<file path="config.mk">
export PLATFORM = asap7
export DESIGN_NAME = hack_mmio_uart
export DESIGN_NICKNAME = d
export VERILOG_FILES = /design/src/rtl/hack_mmio_uart_pkg.sv /design/src/rtl/hack_uart_rx.sv /design/src/rtl/hack_mmio_uart.sv
export SDC_FILE = /design/constraint.sdc
export NUM_CORES = 1
export LEC_CHECK = 0
export BUFFER_PORTS_ARGS = -buffer_cell BUFx2_ASAP7_75t_R
export CELL_PAD_IN_SITES_DETAIL_PLACEMENT = 0
export CELL_PAD_IN_SITES_GLOBAL_PLACEMENT = 1
export CORE_AREA = 1 1 9 9.2
export CORNER = WC
export CTS_BUF_LIST = BUFx4_ASAP7_75t_R
export CTS_CLUSTER_DIAMETER = 15
export DETAILED_ROUTE_END_ITERATION = 10
export DIE_AREA = 0 0 10 10.2
export GPL_TIMING_DRIVEN = 1
export PLACE_DENSITY_LB_ADDON = 0.08
export SLEW_MARGIN = 20
export SYNTH_ARGS = -nofsm -noshare
export SYNTH_HDL_FRONTEND = slang
export SYNTH_HIERARCHICAL = 1
export SYNTH_MINIMUM_KEEP_SIZE = 0
export SYNTH_SLANG_ARGS = --single-unit
</file>
<file path="constraint.sdc">
# times in ps, capacitances in fF
create_clock -name clk -period 540 [get_ports clk]
set_clock_uncertainty 5 [all_clocks]
set_input_delay 54 -clock clk [delete_from_list [all_inputs] [get_ports clk]]
set_output_delay 54 -clock clk [all_outputs]
set_load 0.5 [all_outputs]
</file>
<file path="src/rtl/hack_mmio_uart_pkg.sv">
// Shared definitions for the Hack MMIO UART: register offsets, the STATUS
// register layout, the idle line level and the TX/RX state encodings.
package hack_mmio_uart_pkg;

  // Word offsets inside the three-word register window
  localparam logic [1:0] OFF_TX_DATA = 2'd0;
  localparam logic [1:0] OFF_STATUS  = 2'd1;
  localparam logic [1:0] OFF_RX_DATA = 2'd2;

  // A UART line rests high between frames
  localparam logic LINE_IDLE = 1'b1;

  // Transmitter states
  localparam logic [1:0] TX_IDLE  = 2'd0;
  localparam logic [1:0] TX_START = 2'd1;
  localparam logic [1:0] TX_DATA  = 2'd2;
  localparam logic [1:0] TX_STOP  = 2'd3;

  // Receiver states
  localparam logic [1:0] RX_IDLE  = 2'd0;
  localparam logic [1:0] RX_START = 2'd1;
  localparam logic [1:0] RX_DATA  = 2'd2;
  localparam logic [1:0] RX_STOP  = 2'd3;

  // STATUS register layout; the last member lands on bit 0
  typedef struct packed {
    logic rx_frame_err;
    logic rx_overrun;
    logic rx_valid;
    logic tx_overrun;
    logic hold_full;
    logic tx_busy;
  } status_t;

endpackage

</file>
<file path="src/rtl/hack_uart_rx.sv">
// Hack MMIO UART receiver: two-flop synchroniser on the raw line, start-bit
// glitch filter, centre sampling of eight data bits, and the rx flag set.
// Only instantiated when HACK_MMIO_UART_RX_EN is defined.
module hack_uart_rx
  import hack_mmio_uart_pkg::*;
#(
  parameter int CLKS_PER_BIT = 104
) (
  input  logic       clk,
  input  logic       reset,
  input  logic       rx_async_i,
  input  logic       pop_i,
  input  logic       clear_i,
  output logic [7:0] rx_byte_o,
  output logic       rx_valid_o,
  output logic       rx_overrun_o,
  output logic       rx_frame_err_o
);

  localparam int              CNT_W = $clog2(CLKS_PER_BIT);
  localparam logic [CNT_W-1:0] LAST = CNT_W'(CLKS_PER_BIT - 1);
  localparam logic [CNT_W-1:0] HALF = CNT_W'(CLKS_PER_BIT / 2 - 1);

  logic             sync1_q, sync2_q, prev_q;
  logic [1:0]       state_q, state_d;
  logic [CNT_W-1:0] cnt_q, cnt_d;
  logic [2:0]       bit_idx_q, bit_idx_d;
  logic [7:0]       shift_q, shift_d;
  logic [7:0]       byte_q, byte_d;
  logic             valid_q, valid_d;
  logic             ovr_q, ovr_d;
  logic             ferr_q, ferr_d;
  logic             fall;

  assign fall = prev_q & ~sync2_q;

  // Next-state logic: CPU pop/clear first, so a completing frame overrides them
  always_comb begin
    state_d   = state_q;
    cnt_d     = cnt_q;
    bit_idx_d = bit_idx_q;
    shift_d   = shift_q;
    byte_d    = byte_q;
    valid_d   = valid_q;
    ovr_d     = ovr_q;
    ferr_d    = ferr_q;
    if (pop_i) valid_d = 1'b0;
    if (clear_i) begin
      ovr_d  = 1'b0;
      ferr_d = 1'b0;
    end
    case (state_q)
      RX_IDLE: begin
        cnt_d = '0;
        if (fall) state_d = RX_START;
      end
      RX_START: begin
        if (cnt_q == HALF) begin
          cnt_d     = '0;
          bit_idx_d = 3'd0;
          state_d   = sync2_q ? RX_IDLE : RX_DATA;
        end else begin
          cnt_d = cnt_q + CNT_W'(1);
        end
      end
      RX_DATA: begin
        if (cnt_q == LAST) begin
          cnt_d   = '0;
          shift_d = {sync2_q, shift_q[7:1]};
          if (bit_idx_q == 3'd7) state_d = RX_STOP;
          else bit_idx_d = bit_idx_q + 3'd1;
        end else begin
          cnt_d = cnt_q + CNT_W'(1);
        end
      end
      default: begin
        if (cnt_q == LAST) begin
          cnt_d   = '0;
          state_d = RX_IDLE;
          if (sync2_q) begin
            byte_d  = shift_q;
            valid_d = 1'b1;
            if (valid_q && !pop_i) ovr_d = 1'b1;
          end else begin
            ferr_d = 1'b1;
          end
        end else begin
          cnt_d = cnt_q + CNT_W'(1);
        end
      end
    endcase
  end

  // State registers, including the synchroniser chain and edge detector
  always_ff @(posedge clk) begin
    if (reset) begin
      sync1_q   <= LINE_IDLE;
      sync2_q   <= LINE_IDLE;
      prev_q    <= LINE_IDLE;
      state_q   <= RX_IDLE;
      cnt_q     <= '0;
      bit_idx_q <= 3'd0;
      shift_q   <= 8'h00;
      byte_q    <= 8'h00;
      valid_q   <= 1'b0;
      ovr_q     <= 1'b0;
      ferr_q    <= 1'b0;
    end else begin
      sync1_q   <= rx_async_i;
      sync2_q   <= sync1_q;
      prev_q    <= sync2_q;
      state_q   <= state_d;
      cnt_q     <= cnt_d;
      bit_idx_q <= bit_idx_d;
      shift_q   <= shift_d;
      byte_q    <= byte_d;
      valid_q   <= valid_d;
      ovr_q     <= ovr_d;
      ferr_q    <= ferr_d;
    end
  end

  assign rx_byte_o      = byte_q;
  assign rx_valid_o     = valid_q;
  assign rx_overrun_o   = ovr_q;
  assign rx_frame_err_o = ferr_q;

endmodule

</file>
<file path="src/rtl/hack_mmio_uart.sv">
// Hack MMIO UART: three-word register window on the Hack data bus, 8N1 LSB-first
// transmitter with a one-byte hold register. Define HACK_MMIO_UART_RX_EN to build
// the receive path (hack_uart_rx); otherwise the RX flags and RX_DATA read as 0.
module hack_mmio_uart
  import hack_mmio_uart_pkg::*;
#(
  parameter int                       WORD_WIDTH        = 16,
  parameter int                       RAM_ADDRESS_WIDTH = 15,
  parameter logic [RAM_ADDRESS_WIDTH-1:0] BASE_ADDR     = 15'h6010,
  parameter int                       CLKS_PER_BIT      = 104
) (
  input  logic                         clk,
  input  logic                         reset,
  input  logic [RAM_ADDRESS_WIDTH-1:0] address,
  input  logic                         write_en,
  input  logic [WORD_WIDTH-1:0]        wdata,
  output logic [WORD_WIDTH-1:0]        rdata,
  output logic                         hit,
  output logic                         uart_tx,
  input  logic                         uart_rx
);

  localparam int              CNT_W = $clog2(CLKS_PER_BIT);
  localparam logic [CNT_W-1:0] LAST = CNT_W'(CLKS_PER_BIT - 1);

  logic [RAM_ADDRESS_WIDTH-1:0] offset;
  logic [1:0]       off2;
  logic             wr_tx, wr_stat;
  logic [1:0]       state_q, state_d;
  logic [CNT_W-1:0] cnt_q, cnt_d;
  logic [2:0]       bit_idx_q, bit_idx_d;
  logic [7:0]       shift_q, shift_d;
  logic [7:0]       hold_q, hold_d;
  logic             hold_full_q, hold_full_d;
  logic             tx_ovr_q, tx_ovr_d;
  logic             tx_q, tx_d;
  logic             bit_done, transfer;
  logic [7:0]       rx_byte;
  logic             rx_valid, rx_overrun, rx_frame_err;
  status_t          status;
  logic [WORD_WIDTH-9:0] unused_wdata;

  assign unused_wdata = wdata[WORD_WIDTH-1:8];

  // The subtraction never wraps into the window because address >= BASE_ADDR is required too
  assign offset  = address - BASE_ADDR;
  assign hit     = (address >= BASE_ADDR) && (offset < RAM_ADDRESS_WIDTH'(3));
  assign off2    = offset[1:0];
  assign wr_tx   = hit && write_en && (off2 == OFF_TX_DATA);
  assign wr_stat = hit && write_en && (off2 == OFF_STATUS);

`ifdef HACK_MMIO_UART_RX_EN
  logic wr_rx;
  assign wr_rx = hit && write_en && (off2 == OFF_RX_DATA);

  hack_uart_rx #(
    .CLKS_PER_BIT(CLKS_PER_BIT)
  ) u_rx (
    .clk           (clk),
    .reset         (reset),
    .rx_async_i    (uart_rx),
    .pop_i         (wr_rx),
    .clear_i       (wr_stat),
    .rx_byte_o     (rx_byte),
    .rx_valid_o    (rx_valid),
    .rx_overrun_o  (rx_overrun),
    .rx_frame_err_o(rx_frame_err)
  );
`else
  logic unused_rx;
  assign unused_rx    = uart_rx;
  assign rx_byte      = 8'h00;
  assign rx_valid     = 1'b0;
  assign rx_overrun   = 1'b0;
  assign rx_frame_err = 1'b0;
`endif

  assign bit_done = (cnt_q == LAST);
  // The hold byte moves to the shifter when idle or right at the end of a stop bit
  assign transfer = hold_full_q && ((state_q == TX_IDLE) || ((state_q == TX_STOP) && bit_done));

  // Transmitter next state, hold register bookkeeping and the next line level
  always_comb begin
    state_d     = state_q;
    cnt_d       = cnt_q;
    bit_idx_d   = bit_idx_q;
    shift_d     = shift_q;
    hold_d      = hold_q;
    hold_full_d = hold_full_q;
    tx_ovr_d    = tx_ovr_q;
    tx_d        = LINE_IDLE;
    case (state_q)
      TX_IDLE: begin
        cnt_d = '0;
        if (transfer) begin
          state_d = TX_START;
          shift_d = hold_q;
        end
      end
      TX_START: begin
        tx_d = 1'b0;
        if (bit_done) begin
          cnt_d     = '0;
          bit_idx_d = 3'd0;
          state_d   = TX_DATA;
        end else begin
          cnt_d = cnt_q + CNT_W'(1);
        end
      end
      TX_DATA: begin
        tx_d = shift_q[0];
        if (bit_done) begin
          cnt_d   = '0;
          shift_d = {1'b0, shift_q[7:1]};
          if (bit_idx_q == 3'd7) state_d = TX_STOP;
          else bit_idx_d = bit_idx_q + 3'd1;
        end else begin
          cnt_d = cnt_q + CNT_W'(1);
        end
      end
      default: begin
        tx_d = 1'b1;
        if (bit_done) begin
          cnt_d = '0;
          if (transfer) begin
            state_d = TX_START;
            shift_d = hold_q;
          end else begin
            state_d = TX_IDLE;
          end
        end else begin
          cnt_d = cnt_q + CNT_W'(1);
        end
      end
    endcase
    if (transfer) hold_full_d = 1'b0;
    if (wr_tx) begin
      if (!hold_full_q || transfer) begin
        hold_d      = wdata[7:0];
        hold_full_d = 1'b1;
      end else begin
        tx_ovr_d = 1'b1;
      end
    end
    if (wr_stat) tx_ovr_d = 1'b0;
  end

  // Transmitter registers; the line is registered so it lags the FSM by one clock
  always_ff @(posedge clk) begin
    if (reset) begin
      state_q     <= TX_IDLE;
      cnt_q       <= '0;
      bit_idx_q   <= 3'd0;
      shift_q     <= 8'h00;
      hold_q      <= 8'h00;
      hold_full_q <= 1'b0;
      tx_ovr_q    <= 1'b0;
      tx_q        <= LINE_IDLE;
    end else begin
      state_q     <= state_d;
      cnt_q       <= cnt_d;
      bit_idx_q   <= bit_idx_d;
      shift_q     <= shift_d;
      hold_q      <= hold_d;
      hold_full_q <= hold_full_d;
      tx_ovr_q    <= tx_ovr_d;
      tx_q        <= tx_d;
    end
  end

  assign uart_tx = tx_q;

  assign status.rx_frame_err = rx_frame_err;
  assign status.rx_overrun   = rx_overrun;
  assign status.rx_valid     = rx_valid;
  assign status.tx_overrun   = tx_ovr_q;
  assign status.hold_full    = hold_full_q;
  assign status.tx_busy      = (state_q != TX_IDLE);

  // Combinational read mux; the CPU consumes the value in the same cycle
  always_comb begin
    rdata = '0;
    if (hit) begin
      if (off2 == OFF_RX_DATA) rdata = {{(WORD_WIDTH-8){1'b0}}, rx_byte};
      else rdata = {{(WORD_WIDTH-6){1'b0}}, status};
    end
  end

endmodule
</file>
<file path="asap7_excerpts/config.mk">
# From asap7/config.mk (excerpt)
# A value set with ?= is a default, which the design's own settings replace.
export DONT_USE_CELLS          = *x1p*_ASAP7* *xp*_ASAP7*
export DONT_USE_CELLS          += SDF* ICG*
export MIN_ROUTING_LAYER       ?= M2
export MIN_CLK_ROUTING_LAYER   ?= M4
export MAX_ROUTING_LAYER       ?= M7
</file>
<file path="asap7_excerpts/tech.lef">
# From asap7/lef/asap7_tech_1x_201209.lef (excerpt)
LAYER M2
  TYPE ROUTING ;
  DIRECTION HORIZONTAL ;
  WIDTH 0.018 ;
  PITCH 0.045 0.036 ;
END M2
LAYER M3
  TYPE ROUTING ;
  DIRECTION VERTICAL ;
  PITCH 0.036 ;
  WIDTH 0.018 ;
END M3
LAYER M4
  TYPE ROUTING ;
  DIRECTION HORIZONTAL ;
  PITCH 0.048 ;
  WIDTH 0.024 ;
END M4
LAYER M5
  TYPE ROUTING ;
  DIRECTION VERTICAL ;
  PITCH 0.048 ;
  WIDTH 0.024 ;
END M5
LAYER M6
  TYPE ROUTING ;
  DIRECTION HORIZONTAL ;
  PITCH 0.064 ;
  WIDTH 0.032 ;
END M6
LAYER M7
  TYPE ROUTING ;
  DIRECTION VERTICAL ;
  PITCH 0.064 ;
  WIDTH 0.032 ;
  TYPE ROUTING ;
  DIRECTION VERTICAL ;
END M7
# From asap7/lef/asap7sc7p5t_28_R_1x_220121a.lef (excerpt)
SITE asap7sc7p5t
  CLASS CORE ;
  SIZE 0.054 BY 0.270 ;
END asap7sc7p5t
</file>
<file path="asap7_excerpts/setRC.tcl">
# From asap7/setRC.tcl (excerpt)
# Resistance in kohm and capacitance in fF, per um of wire. Final timing uses extracted values instead.
set_layer_rc -layer M2 -resistance 4.62311E-02 -capacitance 1.84542E-01
set_layer_rc -layer M3 -resistance 3.63251E-02 -capacitance 1.53955E-01
set_layer_rc -layer M4 -resistance 2.03083E-02 -capacitance 1.89434E-01
set_layer_rc -layer M5 -resistance 1.93005E-02 -capacitance 1.71593E-01
set_layer_rc -layer M6 -resistance 1.18619E-02 -capacitance 1.76146E-01
set_layer_rc -layer M7 -resistance 1.25311E-02 -capacitance 1.47030E-01
set_wire_rc -signal -resistance 3.23151E-02 -capacitance 1.73323E-01
set_wire_rc -clock -resistance 5.13971E-02 -capacitance 1.44549E-01
</file>
<file path="asap7_excerpts/cells.lib">
/* Parts of the Liberty data used for synthesis and timing (excerpt, values as in the source).
   Cells: for some kinds of gate, the type with the most total area after synthesis (run 1). It also
   covers part of the worst setup path after synthesis (run 1). Delay tables are given for some arcs
   of that path, cut to the rows and columns near its slews and loads. Of an arc's conditions, only
   those that set its delay on the path are kept. All files have the units and conditions of the
   first. Other cells, attributes and tables are omitted. */
/* asap7/lib/NLDM/asap7sc7p5t_AO_RVT_SS_nldm_211120.lib.gz */
library (asap7sc7p5t_AO_RVT_SS_nldm_211120) {
  delay_model : table_lookup;
  capacitive_load_unit (1,ff);
  leakage_power_unit : "1pW";
  time_unit : "1ps";
  voltage_unit : "1V";
  input_threshold_pct_fall : 50;
  input_threshold_pct_rise : 50;
  nom_temperature : 100;
  nom_voltage : 0.63;
  output_threshold_pct_fall : 50;
  output_threshold_pct_rise : 50;
  slew_lower_threshold_pct_fall : 10;
  slew_lower_threshold_pct_rise : 10;
  slew_upper_threshold_pct_fall : 90;
  slew_upper_threshold_pct_rise : 90;
  operating_conditions (PVT_0P63V_100C) {
    process : 1;
    temperature : 100;
    voltage : 0.63;
  }
  lu_table_template (delay_template_7x7_x1) {
    variable_1 : input_net_transition;
    variable_2 : total_output_net_capacitance;
  }
  cell (AO21x1_ASAP7_75t_R) {
    area : 0.08748;
    leakage_power () {
      value : 1595.57;
    }
    pin (Y) {
      direction : output;
      function : "(A1 * A2) + (B)";
      timing () {
        related_pin : "A1";
        timing_sense : positive_unate;
        timing_type : combinational;
        cell_rise (delay_template_7x7_x1) {
          index_1 ("80, 160");
          index_2 ("0.72, 1.44");
          values ( \
            "39.0299, 44.3527", \
            "48.1095, 53.6806" \
          );
        }
      }
    }
    pin (A1) {
      direction : input;
      capacitance : 0.514506;
    }
    pin (A2) {
      direction : input;
      capacitance : 0.528252;
    }
    pin (B) {
      direction : input;
      capacitance : 0.529141;
    }
  }
}
/* asap7/lib/NLDM/asap7sc7p5t_INVBUF_RVT_SS_nldm_220122.lib.gz */
library (asap7sc7p5t_INVBUF_RVT_SS_nldm_211120) {
  lu_table_template (delay_template_7x7_x1) {
    variable_1 : input_net_transition;
    variable_2 : total_output_net_capacitance;
  }
  cell (BUFx6f_ASAP7_75t_R) {
    area : 0.1458;
    pin (Y) {
      direction : output;
      function : "A";
      timing () {
        related_pin : "A";
        timing_sense : positive_unate;
        timing_type : combinational;
        cell_rise (delay_template_7x7_x1) {
          index_1 ("20, 40, 80");
          index_2 ("2.88, 5.76, 11.52");
          values ( \
            "26.0903, 29.8465, 36.5101", \
            "32.6793, 36.4116, 43.1712", \
            "41.9632, 45.89, 52.7456" \
          );
        }
        cell_fall (delay_template_7x7_x1) {
          index_1 ("10, 20, 40, 80");
          index_2 ("2.88, 5.76, 11.52");
          values ( \
            "25.3251, 28.6431, 34.2268", \
            "28.8082, 32.1925, 37.8381", \
            "35.6888, 39.0962, 44.7122", \
            "45.8207, 49.4843, 55.4354" \
          );
        }
      }
    }
    pin (A) {
      direction : input;
      capacitance : 1.11924;
    }
  }
}
/* asap7/lib/NLDM/asap7sc7p5t_OA_RVT_SS_nldm_211120.lib.gz */
library (asap7sc7p5t_OA_RVT_SS_nldm_211120) {
  lu_table_template (delay_template_7x7_x1) {
    variable_1 : input_net_transition;
    variable_2 : total_output_net_capacitance;
  }
  cell (OA211x2_ASAP7_75t_R) {
    area : 0.11664;
    leakage_power () {
      value : 2244.72;
    }
    pin (Y) {
      direction : output;
      function : "(A1 * B * C) + (A2 * B * C)";
      timing () {
        related_pin : "B";
        timing_sense : positive_unate;
        timing_type : combinational;
        when : "(A1 * !A2 * C)";
        cell_rise (delay_template_7x7_x1) {
          index_1 ("10, 20, 40");
          index_2 ("1.44, 2.88");
          values ( \
            "40.259, 46.7814", \
            "42.9015, 49.4173", \
            "48.0849, 54.5806" \
          );
        }
      }
    }
    pin (A1) {
      direction : input;
      capacitance : 0.452518;
    }
    pin (A2) {
      direction : input;
      capacitance : 0.481403;
    }
    pin (B) {
      direction : input;
      capacitance : 0.364942;
    }
    pin (C) {
      direction : input;
      capacitance : 0.375156;
    }
  }
  cell (OAI21x1_ASAP7_75t_R) {
    area : 0.11664;
    pin (Y) {
      direction : output;
      function : "(!A1 * !A2) + (!B)";
      timing () {
        related_pin : "A1";
        timing_sense : negative_unate;
        timing_type : combinational;
        cell_rise (delay_template_7x7_x1) {
          index_1 ("20, 40");
          index_2 ("5.76, 11.52");
          values ( \
            "51.8059, 88.3018", \
            "58.0573, 94.6198" \
          );
        }
      }
    }
    pin (A1) {
      direction : input;
      capacitance : 1.02824;
    }
    pin (A2) {
      direction : input;
      capacitance : 0.874367;
    }
    pin (B) {
      direction : input;
      capacitance : 1.16756;
    }
  }
}
/* asap7/lib/NLDM/asap7sc7p5t_SEQ_RVT_SS_nldm_220123.lib */
library (asap7sc7p5t_SEQ_RVT_SS_nldm_220123) {
  lu_table_template (delay_template_7x7) {
    variable_1 : input_net_transition;
    variable_2 : total_output_net_capacitance;
  }
  cell (DFFHQNx1_ASAP7_75t_R) {
    area : 0.2916;
    leakage_power () {
      value : 3148.24;
    }
    pin (QN) {
      direction : output;
      function : "IQN";
      timing () {
        related_pin : "CLK";
        timing_sense : non_unate;
        timing_type : rising_edge;
        cell_fall (delay_template_7x7) {
          index_1 ("5, 10");
          index_2 ("1.44, 2.88, 5.76");
          values ( \
            "77.2515, 90.3294, 109.369", \
            "79.0601, 92.1511, 111.196" \
          );
        }
      }
    }
    pin (CLK) {
      direction : input;
      capacitance : 0.446638;
    }
    pin (D) {
      direction : input;
      capacitance : 0.524726;
    }
    ff (IQN,IQNN) {
      clocked_on : "CLK";
      next_state : "!D";
    }
  }
}
/* asap7/lib/NLDM/asap7sc7p5t_SIMPLE_RVT_SS_nldm_211120.lib.gz */
library (asap7sc7p5t_SIMPLE_RVT_SS_nldm_211120) {
  lu_table_template (delay_template_7x7_x1) {
    variable_1 : input_net_transition;
    variable_2 : total_output_net_capacitance;
  }
  cell (AND3x1_ASAP7_75t_R) {
    area : 0.08748;
    leakage_power () {
      value : 1507.8;
    }
    pin (Y) {
      direction : output;
      function : "(A * B * C)";
    }
    pin (A) {
      direction : input;
      capacitance : 0.548668;
    }
    pin (B) {
      direction : input;
      capacitance : 0.511133;
    }
    pin (C) {
      direction : input;
      capacitance : 0.510343;
    }
  }
  cell (OR3x1_ASAP7_75t_R) {
    area : 0.08748;
    leakage_power () {
      value : 1201.74;
    }
    pin (Y) {
      direction : output;
      function : "(A) + (B) + (C)";
    }
    pin (A) {
      direction : input;
      capacitance : 0.549179;
    }
    pin (B) {
      direction : input;
      capacitance : 0.510903;
    }
    pin (C) {
      direction : input;
      capacitance : 0.511424;
    }
  }
  cell (OR3x2_ASAP7_75t_R) {
    area : 0.10206;
    pin (Y) {
      direction : output;
      function : "(A) + (B) + (C)";
      timing () {
        related_pin : "C";
        timing_sense : positive_unate;
        timing_type : combinational;
        cell_fall (delay_template_7x7_x1) {
          index_1 ("10, 20");
          index_2 ("1.44, 2.88, 5.76");
          values ( \
            "55.4343, 61.8733, 71.9907", \
            "57.408, 63.8102, 73.986" \
          );
        }
      }
    }
    pin (A) {
      direction : input;
      capacitance : 0.54974;
    }
    pin (B) {
      direction : input;
      capacitance : 0.50876;
    }
    pin (C) {
      direction : input;
      capacitance : 0.538296;
    }
  }
}
</file>
# --- Yosys cells after proc, flatten, opt, wreduce, memory -nomap -nowiden ---
# Index checks and enable logic that the tools add are counted.
word_totals:
  out_inout_bits: 18
  input_bits: 35
  register_bits: 31
  elab_cells: 69
classes:
  eq_ne: 12
  n_lt_le_gt_ge: 2
  bitwise: 2
  n_mux: 21
  n_reduce_logical: 21
  addsub: 3
op_table:
  columns: ["cell", "count"]
  rows:
  - ["$mux 8", 3]
  - ["$pmux 8 s3", 1]
  - ["$ge 15x15->1 const B", 1]
  - ["$lt 15x2->1 const B", 1]
  - ["$mux 3", 5]
  - ["$sub 15x15->15 const B", 1]
  - ["$mux 2", 5]
  - ["$ne 2x2->1 const B", 5]
  - ["$add 7x1->7 const B", 1]
  - ["$eq 7x7->1 const B", 1]
  - ["$eq 2x2->1 const B", 3]
  - ["$logic_and 1x1->1", 6]
  - ["$pmux 2 s3", 1]
  - ["$pmux 3 s2", 1]
  - ["$reduce_bool 2->1", 3]
  - ["$reduce_and 5->1", 1]
  - ["$eq 2x1->1 const B", 2]
  - ["$logic_not 2->1", 2]
  - ["$mux 1", 4]
  - ["$reduce_and 2->1", 2]
  - ["$reduce_and 4->1", 1]
  - ["$add 3x1->3 const B", 1]
  - ["$eq 3x3->1 const B", 1]
  - ["$reduce_and 3->1", 1]
  - ["6 further kinds", 8]

# --- Longest topological paths before layout ---
# Gate-level depths: netlist (run 1).
logic_depth:
  word_depth: 7
  depth_mapped: 7
  depth_no_buf: 5

# --- Worst setup path before layout (run 1) ---
# OpenSTA, ideal clock, no wires.
synth_path:
  path_type: "register -> register"
  from: "reg cnt_q[0]"
  to: "reg hold_q[4]"
  setup_slack_ps: 99.8
  setup_time_ps: 26.9
  n_path_buf: 2
  period_less_slack_ps: 440.2
  t_required_ps: 508.1
  arrival_ps: 408.3
  stages_incl_launch_ff: 8
  path_cell_list: "DFFHQNx1 > OR3x1 > BUFx6f > OR3x2 > OAI21x1 > AO21x1 > OA211x2 > BUFx6f"
synth_between:
  elab_chain_len: 6
synth_lines:
  columns: ["item", "line", "text"]
  rows:
  - ["from (decl)", "hack_mmio_uart.sv:30", "logic [CNT_W-1:0] cnt_q, cnt_d;"]
  - ["from (signal assigned)", "hack_mmio_uart.sv:161", "cnt_q <= cnt_d;"]
  - ["$eq 7x7->1", "hack_mmio_uart.sv:78", "assign bit_done = (cnt_q == LAST);"]
  - ["$logic_and 1x1->1", "hack_mmio_uart.sv:80", "assign transfer = hold_full_q && ((state_q == TX_IDLE) || ((state_q == TX_STOP) && bit_done));"]
  - ["$logic_or 1x1->1", "hack_mmio_uart.sv:80", null]
  - ["$logic_and 1x1->1", "hack_mmio_uart.sv:80", null]
  - ["$logic_or 1x1->1", "hack_mmio_uart.sv:138", "if (!hold_full_q || transfer) begin"]
  - ["$reduce_and 2->1 (no line)", null, null]
  - ["to (signal assigned)", "hack_mmio_uart.sv:164", "hold_q <= hold_d;"]
  - ["to (decl)", "hack_mmio_uart.sv:33", "logic [7:0] hold_q, hold_d;"]
# No other way between the ends.
# A chain may end at the register's enable or synchronous reset.

# --- Final worst setup path (run 1) ---
layout_path:
  from: "reg cnt_q[0]"
  to: "reg shift_q[6]"
layout_between:
  elab_chain_len: 7
  elab_cells_between_ends: 10
  classes_between: "2 x eq/ne; 3 x mux; 5 x reduce/logical"
layout_lines:
  columns: ["item", "line", "text"]
  rows:
  - ["$eq 7x7->1 (*)", "hack_mmio_uart.sv:78", null]
  - ["$logic_and 1x1->1", "hack_mmio_uart.sv:80", null]
  - ["$logic_or 1x1->1", "hack_mmio_uart.sv:80", null]
  - ["$logic_and 1x1->1", "hack_mmio_uart.sv:80", null]
  - ["$mux 8 (2 in a row)", null, null]
  - ["$pmux 8 s3", null, null]
  - ["to (signal assigned)", "hack_mmio_uart.sv:163", "shift_q <= shift_d;"]
  - ["to (decl)", "hack_mmio_uart.sv:32", "logic [7:0] shift_q, shift_d;"]
# Mark *: on every way between the ends. The rest lies on a longest branch, timed or not. The select of a mux whose other input is x is not followed.

# --- Cells and area after synthesis (run 1), for the excerpt's cell types ---
synth_cells_by_type:
  columns: ["cell_type", "count", "area_um2"]
  rows:
  - ["DFFHQNx1", 31, 9.040]
  - ["AND3x1", 18, 1.575]
  - ["OA211x2", 13, 1.516]
  - ["AO21x1", 17, 1.487]
  - ["OR3x1", 17, 1.487]
  - ["BUFx6f", 9, 1.312]
  - ["OAI21x1", 4, 0.467]
  - ["OR3x2", 1, 0.102]
  - ["other types (21)", 107, 9.025]
  - ["total", 217, 26.011]

# --- Worst setup path after synthesis (run 1), arc by arc ---
# OpenSTA, ideal clock, no wires.
synth_launch:
  path_type: "register -> register"
  launch_clk_at_ps: 0.0
synth_path_arcs:
  columns: ["cell_type", "pins", "edge_in_out", "in_slew_ps", "output_load_fF", "arc_delay_ps"]
  rows:
  - ["DFFHQNx1", "CLK to QN", "rise to fall", 0.0, 2.93, 88.8]
  - ["OR3x1", "B to Y", "fall to fall", 55.4, 1.12, 56.0]
  - ["BUFx6f", "A to Y", "fall to fall", 23.6, 5.46, 33.1]
  - ["OR3x2", "C to Y", "fall to fall", 16.6, 4.00, 67.1]
  - ["OAI21x1", "A1 to Y", "fall to rise", 36.4, 6.41, 61.1]
  - ["AO21x1", "A1 to Y", "rise to rise", 102.0, 0.36, 38.9]
  - ["OA211x2", "B to Y", "rise to rise", 15.0, 1.12, 40.1]
  - ["BUFx6f", "A to Y", "rise to rise", 20.8, 0.52, 23.3]
synth_path_end:
  arrival_ps: 408.3
  t_required_ps: 508.1
  setup_slack_ps: 99.8

==> results_dict.tcl, run 1 <==
set metrics [dict create \
    p_per_area_nw_per_um2 3230 \
    worst_slew_pin_slew_ps 181 \
    clock-root-buffer "BUFx4" \
    layout-drive-gt1-share 0.328 \
    ioPinCount 53 \
    place_area_um2 27.6 \
    coreArea_um2 64.3 \
    insertion_delay_ps 78 \
    die_h_um 10.2 \
    r2r_start "cnt_q[0]" \
    slew_headroom 0.434 \
    post-synth-top-area-cell "DFFHQNx1" \
    rsz0062_at_grt "false" \
    synth.most_common_cell "DFFHQNx1" \
    first_drt_pass_iteration_count 2 \
    vdd.ir_drop.worst_v 0.000990 \
    area.growth.synth_to_final_pct 9.02 \
    postcts_setup_bufs 0 \
    hold_path_class "input pin to flip-flop" \
    critical_path_required_ps 591 \
    cts.sinks 31 \
    worstSetupStartpointType "flip-flop" \
    netlist_top_cells_area "DFFHQNx1, AND3x1, OA211x2" \
    holdCritStartpoint "wdata[0]" \
    synth_area_um2 26.0 \
    detail_route.drc_violations 0 \
    port-buffer-count 30 \
    fp-row-count 30 \
    critPathArrivalTime_ps 508 \
    achievable_clock_frequency_ghz 2.19 \
    post-route-min-period_ps 457 \
    clk_pin_slew_worst_paths_ps 31 \
    timing.max_cap.violations 0 \
    via_count 1759 \
    fillers 344 \
    yosysTopAreaCellShare 0.348 \
    tns_ps 0 \
    multi_input_comb_area_um2 12.9 \
    tritoncts.num_buffers 5 \
    finalHoldViolCount 0 \
    ctsHtreeMaxLevel 2 \
    period_share 0.846 \
    synth-warning-count 32 \
    postLayoutCellArea_um2 28.4 \
    run_status "finished clean" \
    overall_routed_net_length_um 441 \
    grt_pass1_vias 1738 \
    grt_pass1_wl_um 730 \
    antenna-diode-count 0 \
    timing.critical_path.to_type "flip-flop" \
    synth_common_cells "DFFHQNx1, INVx1, BUFx2" \
    seq_area_um2 9.04 \
    die_w_um 10 \
    postSynth.topFlopCell "DFFHQNx1" \
    num-nets-final 272 \
    grt_max_degree 19 \
    final-setup-viol-count 0 \
    gp_congestion 0.529 \
    maximum_fanout_along_the_worst_path 8 \
    report.final.slew_viol_count 0 \
    cell_count_after_synthesis 217 \
    post-layout-total-power_mw 0.0917 \
    die-area_um2 102 \
    globalRouteOverflowTotal 0 \
    synth.ff_latch_count 31 \
    crit_type "flip-flop to flip-flop" \
    synth_sequential_area_ratio 0.348 \
    detail_route.wl_per_cell_um 1.48 \
    async_flop_share 0 \
    groute.usage.overall 0.0559 \
    synth_cell_types 29 \
    detail_route.vias_per_cell 5.90 \
    postLayoutCoreUtil 0.441 \
    synth_area_per_cell_um2 0.120 \
    dp_hpwl_um 339 \
    start_util 0.405 \
    cts_tree "built" \
    drtAntennaViolNets 0 \
    critical_path_launch_point "cnt_q[0]" \
    cts.path.max_buffers 2 \
    leakagePower_nw 354 \
    dr.first_iter.drc_count 27 \
]
[worst paths after layout]
check | endpoint | slack (ps) | depth (start not counted)
worst max-delay path | shift_q[6] | 83 | 5
worst min register to register | tx_ovr_q | 85 | 1
worst max register to register | shift_q[6] | 83 | 5
worst min-delay path | hold_q[0] | 18 | 2
[power breakdown]
group | total [mW] | switching (mW) | internal (mW)
clock network | 0.0331 | 0.0187 | 0.0144
logic | 0.00512 | 0.00252 | 0.00234
registers | 0.0534 | 0.000000316 | 0.0533
total | 0.0917 | 0.0212 | 0.0701
[stage by stage]
step | worst slack [ps] | hold WS (ps) | instances
6_report | 83.1 | 17.9 | 298
5_1_grt | 68.8 | 13.6 | 298
2_1_floorplan | 99.8 | 53.0 | 229
4_1_cts | 80.9 | 16.0 | 298
3_3_place_gp | 88.9 | 82.0 | 289
3_5_place_dp | 83.7 | 83.2 | 289
[critical path, cell delays in order (launching register included)]
cell and delay (ps):
DFFHQNx1 102, OR3x1 87, OR5x2 100, AND3x1 52, OR4x1 65, NAND2x1 22
[repair_timing]
action	in CTS	in global routing
resized for setup	0	0
hold buffers	1	0
setup endpoints to repair	0	0
hold endpoints to repair	1	0
[layout make-up]
| cell class | count | share of cell area |
|---|---|---|
| clock buffer | 5 | 0.0180 |
| clock inverter | 3 | 0.00668 |
| inverter | 24 | 0.0370 |
| multi-input combinational | 130 | 0.456 |
| sequential | 31 | 0.319 |
| tap | 60 | 0.0617 |
| tie | 13 | 0.0201 |
| timing repair buffer | 32 | 0.0823 |
[logic make-up after synthesis]
| kind of cell | after synthesis | share of synthesized area |
|---|---|---|
| and+or+nand+nor | 85 | 0.307 |
| buffers and inverters | 55 | 0.154 |
| AOI/OAI and AO/OA | 42 | 0.172 |
| DFF | 31 | 0.348 |
| xor gates and xnor gates | 3 | 0.0185 |
| other | 1 | 0.00168 |
[flip-flops by register name, summed over array words and instances (netlist names)]
signal       cells
state_q          2
cnt_q            7
uart_tx          1
hold_q           8
tx_ovr_q         1
hold_full_q      1
bit_idx_q        3
shift_q          8
[layout by cell type, fill, tap and decap left out]
master / n
AND3x1: 18
TIELOx1: 13
OR4x1: 3
AOI21x1: 1
OR2x2: 4
AOI221x1: 1
OA21x2: 4
DFFHQNx1: 31
AND5x1: 1
OAI21x1: 4
OR3x2: 1
AND4x1: 3
XOR2x2: 3
OA211x2: 13
OR3x1: 17
BUFx2: 32
INVx2: 2
NAND2x2: 1
NOR2x1: 8
NAND3x1: 2
BUFx4: 5
NOR3x1: 1
INVx3: 1
OR5x2: 3
INVx1: 24
AOI22x1: 1
AO21x1: 17
AO32x1: 1
AND2x2: 9
NAND2x1: 14
[metal layers]
layer  up-vias  share of wire  wire length (µm)  GRT usage
M1         744              -                 -          -
M2         896           0.40               177      0.116
M3          92           0.45               199      0.108
M4          27          0.091                40     0.0284
M5           0          0.052                23     0.0206
M6           0              0                 0          0
M7           -              0                 0          0
Note: power is estimated with default switching activity, not from simulation.
==> run 2, diff against run 1 <==
--- a/config.mk
+++ b/config.mk
@@ -8,12 +8,12 @@
 export BUFFER_PORTS_ARGS = -buffer_cell BUFx2_ASAP7_75t_R
 export CELL_PAD_IN_SITES_DETAIL_PLACEMENT = 0
 export CELL_PAD_IN_SITES_GLOBAL_PLACEMENT = 1
-export CORE_AREA = 1 1 9 9.2
+export CORE_AREA = 1 1 9.4 9.6
 export CORNER = WC
 export CTS_BUF_LIST = BUFx4_ASAP7_75t_R
 export CTS_CLUSTER_DIAMETER = 15
 export DETAILED_ROUTE_END_ITERATION = 10
-export DIE_AREA = 0 0 10 10.2
+export DIE_AREA = 0 0 10.4 10.6
 export GPL_TIMING_DRIVEN = 1
 export PLACE_DENSITY_LB_ADDON = 0.08
 export SLEW_MARGIN = 20
==> constraint.sdc (replaced) <==
# times in ps, capacitances in fF
create_clock -name clk -period 370 [get_ports clk]
set_clock_uncertainty 5 [all_clocks]
set_input_delay 37 -clock clk [delete_from_list [all_inputs] [get_ports clk]]
set_output_delay 37 -clock clk [all_outputs]
set_load 0.5 [all_outputs]
==> results_dict.tcl, run 2 (same netlist as run 1, synthesis figures left out) <==
set metrics [dict create \
    finalHoldViolCount 0 \
    tns_ps -118 \
    slew_headroom 0.671 \
    mostFrequentLayoutCell "BUFx2" \
    timing.critical_path.to_type "flip-flop" \
    antenna-diode-count 0 \
    coreArea_um2 70.1 \
    gp_congestion 0.510 \
    critical_path_required_ps 425 \
    critPathArrivalTime_ps 443 \
    critical_path_buf_inv_count 0 \
    area.growth.synth_to_final_pct 23.3 \
    path_delay_family "simple AND/OR/NAND/NOR gates" \
    first_drt_pass_iteration_count 3 \
    die_w_um 10.4 \
    grt_use_m4 0.0276 \
    globalRouteOverflowTotal 0 \
    layout.cells.most_common_list "BUFx2, DFFHQNx1, INVx1" \
    start_util 0.371 \
    rsz0062_at_grt "true" \
    insertion_delay_ps 79 \
    holdCritStartpoint "address[0]" \
    place_worst_setup_slack_ps -23.2 \
    timing.max_cap.violations 0 \
    report.final.slew_viol_count 0 \
    port-buffer-count 30 \
    vdd.ir_drop.worst_v 0.00127 \
    reg2reg_to "shift_q[4]" \
    p_per_area_nw_per_um2 4260 \
    m3_length_um 215 \
    dp_hpwl_um 369 \
    grt_pass1_vias 1884 \
    leakagePower_nw 435 \
    detail_route.drc_violations 0 \
    layout-drive-gt1-share 0.445 \
    run_status "complete, but fails checks" \
    dr.first_iter.drc_count 42 \
    critical-path-slowest-cell "OR5x2" \
    overall_routed_net_length_um 493 \
    violations "setup timing" \
    maximum_fanout_along_the_worst_path 7 \
    fp-row-count 31 \
    crit_type "flip-flop to flip-flop" \
    global_route_layer_with_the_greatest_usage "M2" \
    layout_setup_ws_ps -18.1 \
    r2r_start "cnt_q[2]" \
    final-setup-viol-count 17 \
    hold_path_class "input pin to flip-flop" \
    worst-r2r-setup-slack_ps -18 \
    clk_pin_slew_worst_paths_ps 32 \
    die_h_um 10.6 \
    cts.sinks 31 \
    timing.critical_path.slowest_cell_delay_ps 88 \
    min_to "tx_ovr_q" \
    fillers 399 \
    post-layout-total-power_mw 0.136 \
    tritoncts.num_buffers 5 \
    post-route-min-period_ps 388 \
    ioPinCount 53 \
    grt_max_degree 18 \
    grt_pass1_wl_um 832 \
    worst_slew_pin_slew_ps 105 \
    cts_tree "built" \
    die-area_um2 110 \
    clock-root-buffer "BUFx4" \
    drtAntennaViolNets 0 \
    timing.hold.worst_path_depth 3 \
    detail_route.vias_per_cell 5.64 \
    largest_registers "hold_q x8, shift_q x8, cnt_q x7" \
    period_share 1.05 \
    critical_path.cell_chain "OR3x1, OR5x2, AND3x4, OR4x1, NAND2x1" \
    r2r.worst_path.cells 5 \
    achievable_clock_frequency_ghz 2.58 \
    detailroute.wirelength.m4_um 42 \
    detail_route.wl_per_cell_um 1.44 \
    via_count 1935 \
    globalRoutem2Util 0.131 \
    groute.layer.m3.usage 0.104 \
    route.layer.m2.wl_um 217 \
    groute.usage.overall 0.0581 \
    num-nets-final 315 \
    worstSetupStartpointType "flip-flop" \
    cts.path.max_buffers 2 \
    ctsHtreeMaxLevel 2 \
]
run 2: repair_timing:
action	in CTS	in global routing
resized for setup	4	5
pin swaps	9	11
setup buffers	2	5
endpoints found under the setup margin	19	22
hold buffers	9	0
endpoints found under the hold margin	9	0
run 2: where the power goes:
group          switching, mW  internal [mW]
clock network         0.0285         0.0213
logic                0.00404        0.00446
registers        0.000000389         0.0778
total                 0.0325          0.104
run 2: metrics by stage:
stage | utilization | area, µm² | cells | hold slack, ps
floorplan | - | 26.7 | 229 | 36.0
global placement | 0.427 | 29.9 | 320 | 67.9
detailed placement | 0.427 | 29.9 | 320 | 67.8
CTS | 0.451 | 31.6 | 338 | 1.52
global route | 0.458 | 32.1 | 343 | 4.41
finish | 0.458 | 32.1 | 343 | 2.20
run 2: area by class of cell:
cell class / count / area [µm²] / share of cell area
clock buffers: 5 / 0.510 / 0.0159
clock inverters: 3 / 0.204 / 0.00637
inverters: 24 / 1.06 / 0.0332
multi-input cells: 130 / 13.2 / 0.412
flip-flops and latches: 31 / 9.04 / 0.282
well taps: 62 / 1.81 / 0.0564
tie cells: 13 / 0.569 / 0.0177
repair buffers: 75 / 5.64 / 0.176
run 2: how the worst max path moves through the flow:
stage / start / to / slack, ps / cells past startpoint
floorplan: cnt_q[0] / hold_q[4] / -67 / 7
global placement: cnt_q[1] / shift_q[4] / -20 / 5
detailed placement: cnt_q[1] / shift_q[5] / -23 / 5
CTS: cnt_q[2] / shift_q[5] / -20 / 5
global route: cnt_q[1] / shift_q[5] / -28 / 5
finish: cnt_q[2] / shift_q[4] / -18 / 5
run 2: metal layers:
metal	part of all wire	vias up
M7	0	-
M6	0	0
M5	0.037	0
M4	0.085	16
M3	0.44	84
M2	0.44	1006
M1	-	829
run 2: worst register-to-register path: stages (launching register included):
cell and delay (ps):
DFFHQNx1 83, OR3x1 64, OR5x2 88, AND3x4 49, OR4x1 62, NAND2x1 18
==> run 3, diff against run 2 <==
--- a/config.mk
+++ b/config.mk
@@ -16,7 +16,8 @@
 export DIE_AREA = 0 0 10.4 10.6
 export GPL_TIMING_DRIVEN = 1
 export PLACE_DENSITY_LB_ADDON = 0.08
-export SLEW_MARGIN = 20
+export SKIP_LAST_GASP = 1
+export SLEW_MARGIN = 10
 export SYNTH_ARGS = -nofsm -noshare
 export SYNTH_HDL_FRONTEND = slang
 export SYNTH_HIERARCHICAL = 1
==> results_dict.tcl, run 3 (same netlist as run 1, synthesis figures left out) <==
set metrics [dict create \
    run_status "complete, but fails checks" \
    violations "setup timing" \
    cts.path.max_buffers 2 \
    clock-root-buffer "BUFx4" \
    slew_headroom 0.668 \
    tns_ps -116 \
    leakagePower_nw 439 \
    grt_pass1_wl_um 832 \
    gp_congestion 0.510 \
    dr.first_iter.drc_count 41 \
    die_h_um 10.6 \
    groute.usage.overall 0.0581 \
    tritoncts.num_buffers 5 \
    postLayoutCoreUtil 0.460 \
    fp-row-count 31 \
    coreArea_um2 70.1 \
    critPathArrivalTime_ps 443 \
    drtAntennaViolNets 0 \
    via_count 1942 \
    timing.critical_path.to_type "flip-flop" \
    die_w_um 10.4 \
    num-nets-final 316 \
    mostFrequentLayoutCell "BUFx2" \
    overall_routed_net_length_um 496 \
    vdd.ir_drop.worst_v 0.00128 \
    clk_pin_slew_worst_paths_ps 32 \
    largest_registers "hold_q x8, shift_q x8, cnt_q x7" \
    cts_tree "built" \
    grt_max_degree 18 \
    cts.sinks 31 \
    timing.max_cap.violations 0 \
    detail_route.drc_violations 0 \
    ctsHtreeMaxLevel 2 \
    post-route-min-period_ps 389 \
    worstSetupStartpointType "flip-flop" \
    hold_path_class "input pin to flip-flop" \
    start_util 0.371 \
    p_per_area_nw_per_um2 4240 \
    area.growth.synth_to_final_pct 23.8 \
    report.final.slew_viol_count 0 \
    worst_slew_pin_slew_ps 106 \
    antenna-diode-count 0 \
    layout-drive-gt1-share 0.447 \
    layout_setup_ws_ps -18.7 \
    rsz0062_at_grt "true" \
    finalHoldViolCount 0 \
    first_drt_pass_iteration_count 4 \
    critical_path_required_ps 425 \
    port-buffer-count 30 \
    postLayoutCellArea_um2 32.2 \
    dp_hpwl_um 369 \
    ioPinCount 53 \
    layout.cells.most_common_list "BUFx2, DFFHQNx1, INVx1" \
    worst_hold_slack_ps 2.15 \
    crit_type "flip-flop to flip-flop" \
    globalRouteOverflowTotal 0 \
    grt_pass1_vias 1884 \
    achievable_clock_frequency_ghz 2.57 \
    insertion_delay_ps 79 \
    place_area_um2 29.9 \
    die-area_um2 110 \
    detail_route.vias_per_cell 5.65 \
    maximum_fanout_along_the_worst_path 7 \
    detail_route.wl_per_cell_um 1.44 \
    period_share 1.05 \
    post-layout-total-power_mw 0.136 \
    final-setup-viol-count 17 \
]
-- run 3: changes by cell type in the layout (fill, tap and decap cells not counted) --
cell / delta
BUFx2: +1
BUFx3: -1
BUFx6f: +1
-- run 3: worst max-delay path: stages, from the launching register on --
cell and delay (ps):
DFFHQNx1 83, OR3x1 63, OR5x2 88, AND3x4 49, OR4x1 62, NAND2x1 18
-- run 3: per-stage QoR --
stage                     setup WS [ps]  cells
final                             -18.7    344
after global routing              -28.4    344
after floorplan                   -67.4    229
after CTS                         -20.0    338
after detailed placement          -23.2    320
after global placement            -20.4    320
-- run 3: path summary, 6_finish.rpt --
path	startpoint	endpoint	slack, ps	depth (start not counted)
worst max register to register	cnt_q[2]	shift_q[4]	-19	5
worst min-delay path	address[0]	tx_ovr_q	2	3
worst max-delay path	cnt_q[2]	shift_q[4]	-19	5
worst min register to register	tx_ovr_q	tx_ovr_q	83	1
-- run 3: metal layers --
layer  GRT usage  vias up  routed length, µm
M7             0        -                  0
M4        0.0276       16                 42
M6             0        0                  0
M5        0.0219        0                 18
M1             -      831                  -
M3         0.104       84                217
M2         0.131     1011                217
-- run 3: what timing repair did --
item                                   in CTS  in global routing
setup buffers                               2                  6
pin swaps                                   9                 11
resized for setup                           3                  5
cloned                                      0                  0
hold buffers                                9                  0
endpoints found under the hold margin       9                  0
setup endpoints to repair                  19                 22
-- run 3: area by class of cell --
| type | count | area (µm²) |
|---|---|---|
| tap | 62 | 1.81 |
| clock inverter | 3 | 0.204 |
| multi-input combinational | 130 | 13.2 |
| fill | 396 | 37.9 |
| sequential | 31 | 9.04 |
| clock buffer | 5 | 0.510 |
| timing repair buffer | 76 | 5.77 |
| tie | 13 | 0.569 |
| inverter | 24 | 1.06 |
-- run 3: report_power, final --
part / switching (mW) / internal [mW]
combinational: 0.00404 / 0.00446
clock: 0.0285 / 0.0213
sequential: 0.000000387 / 0.0778
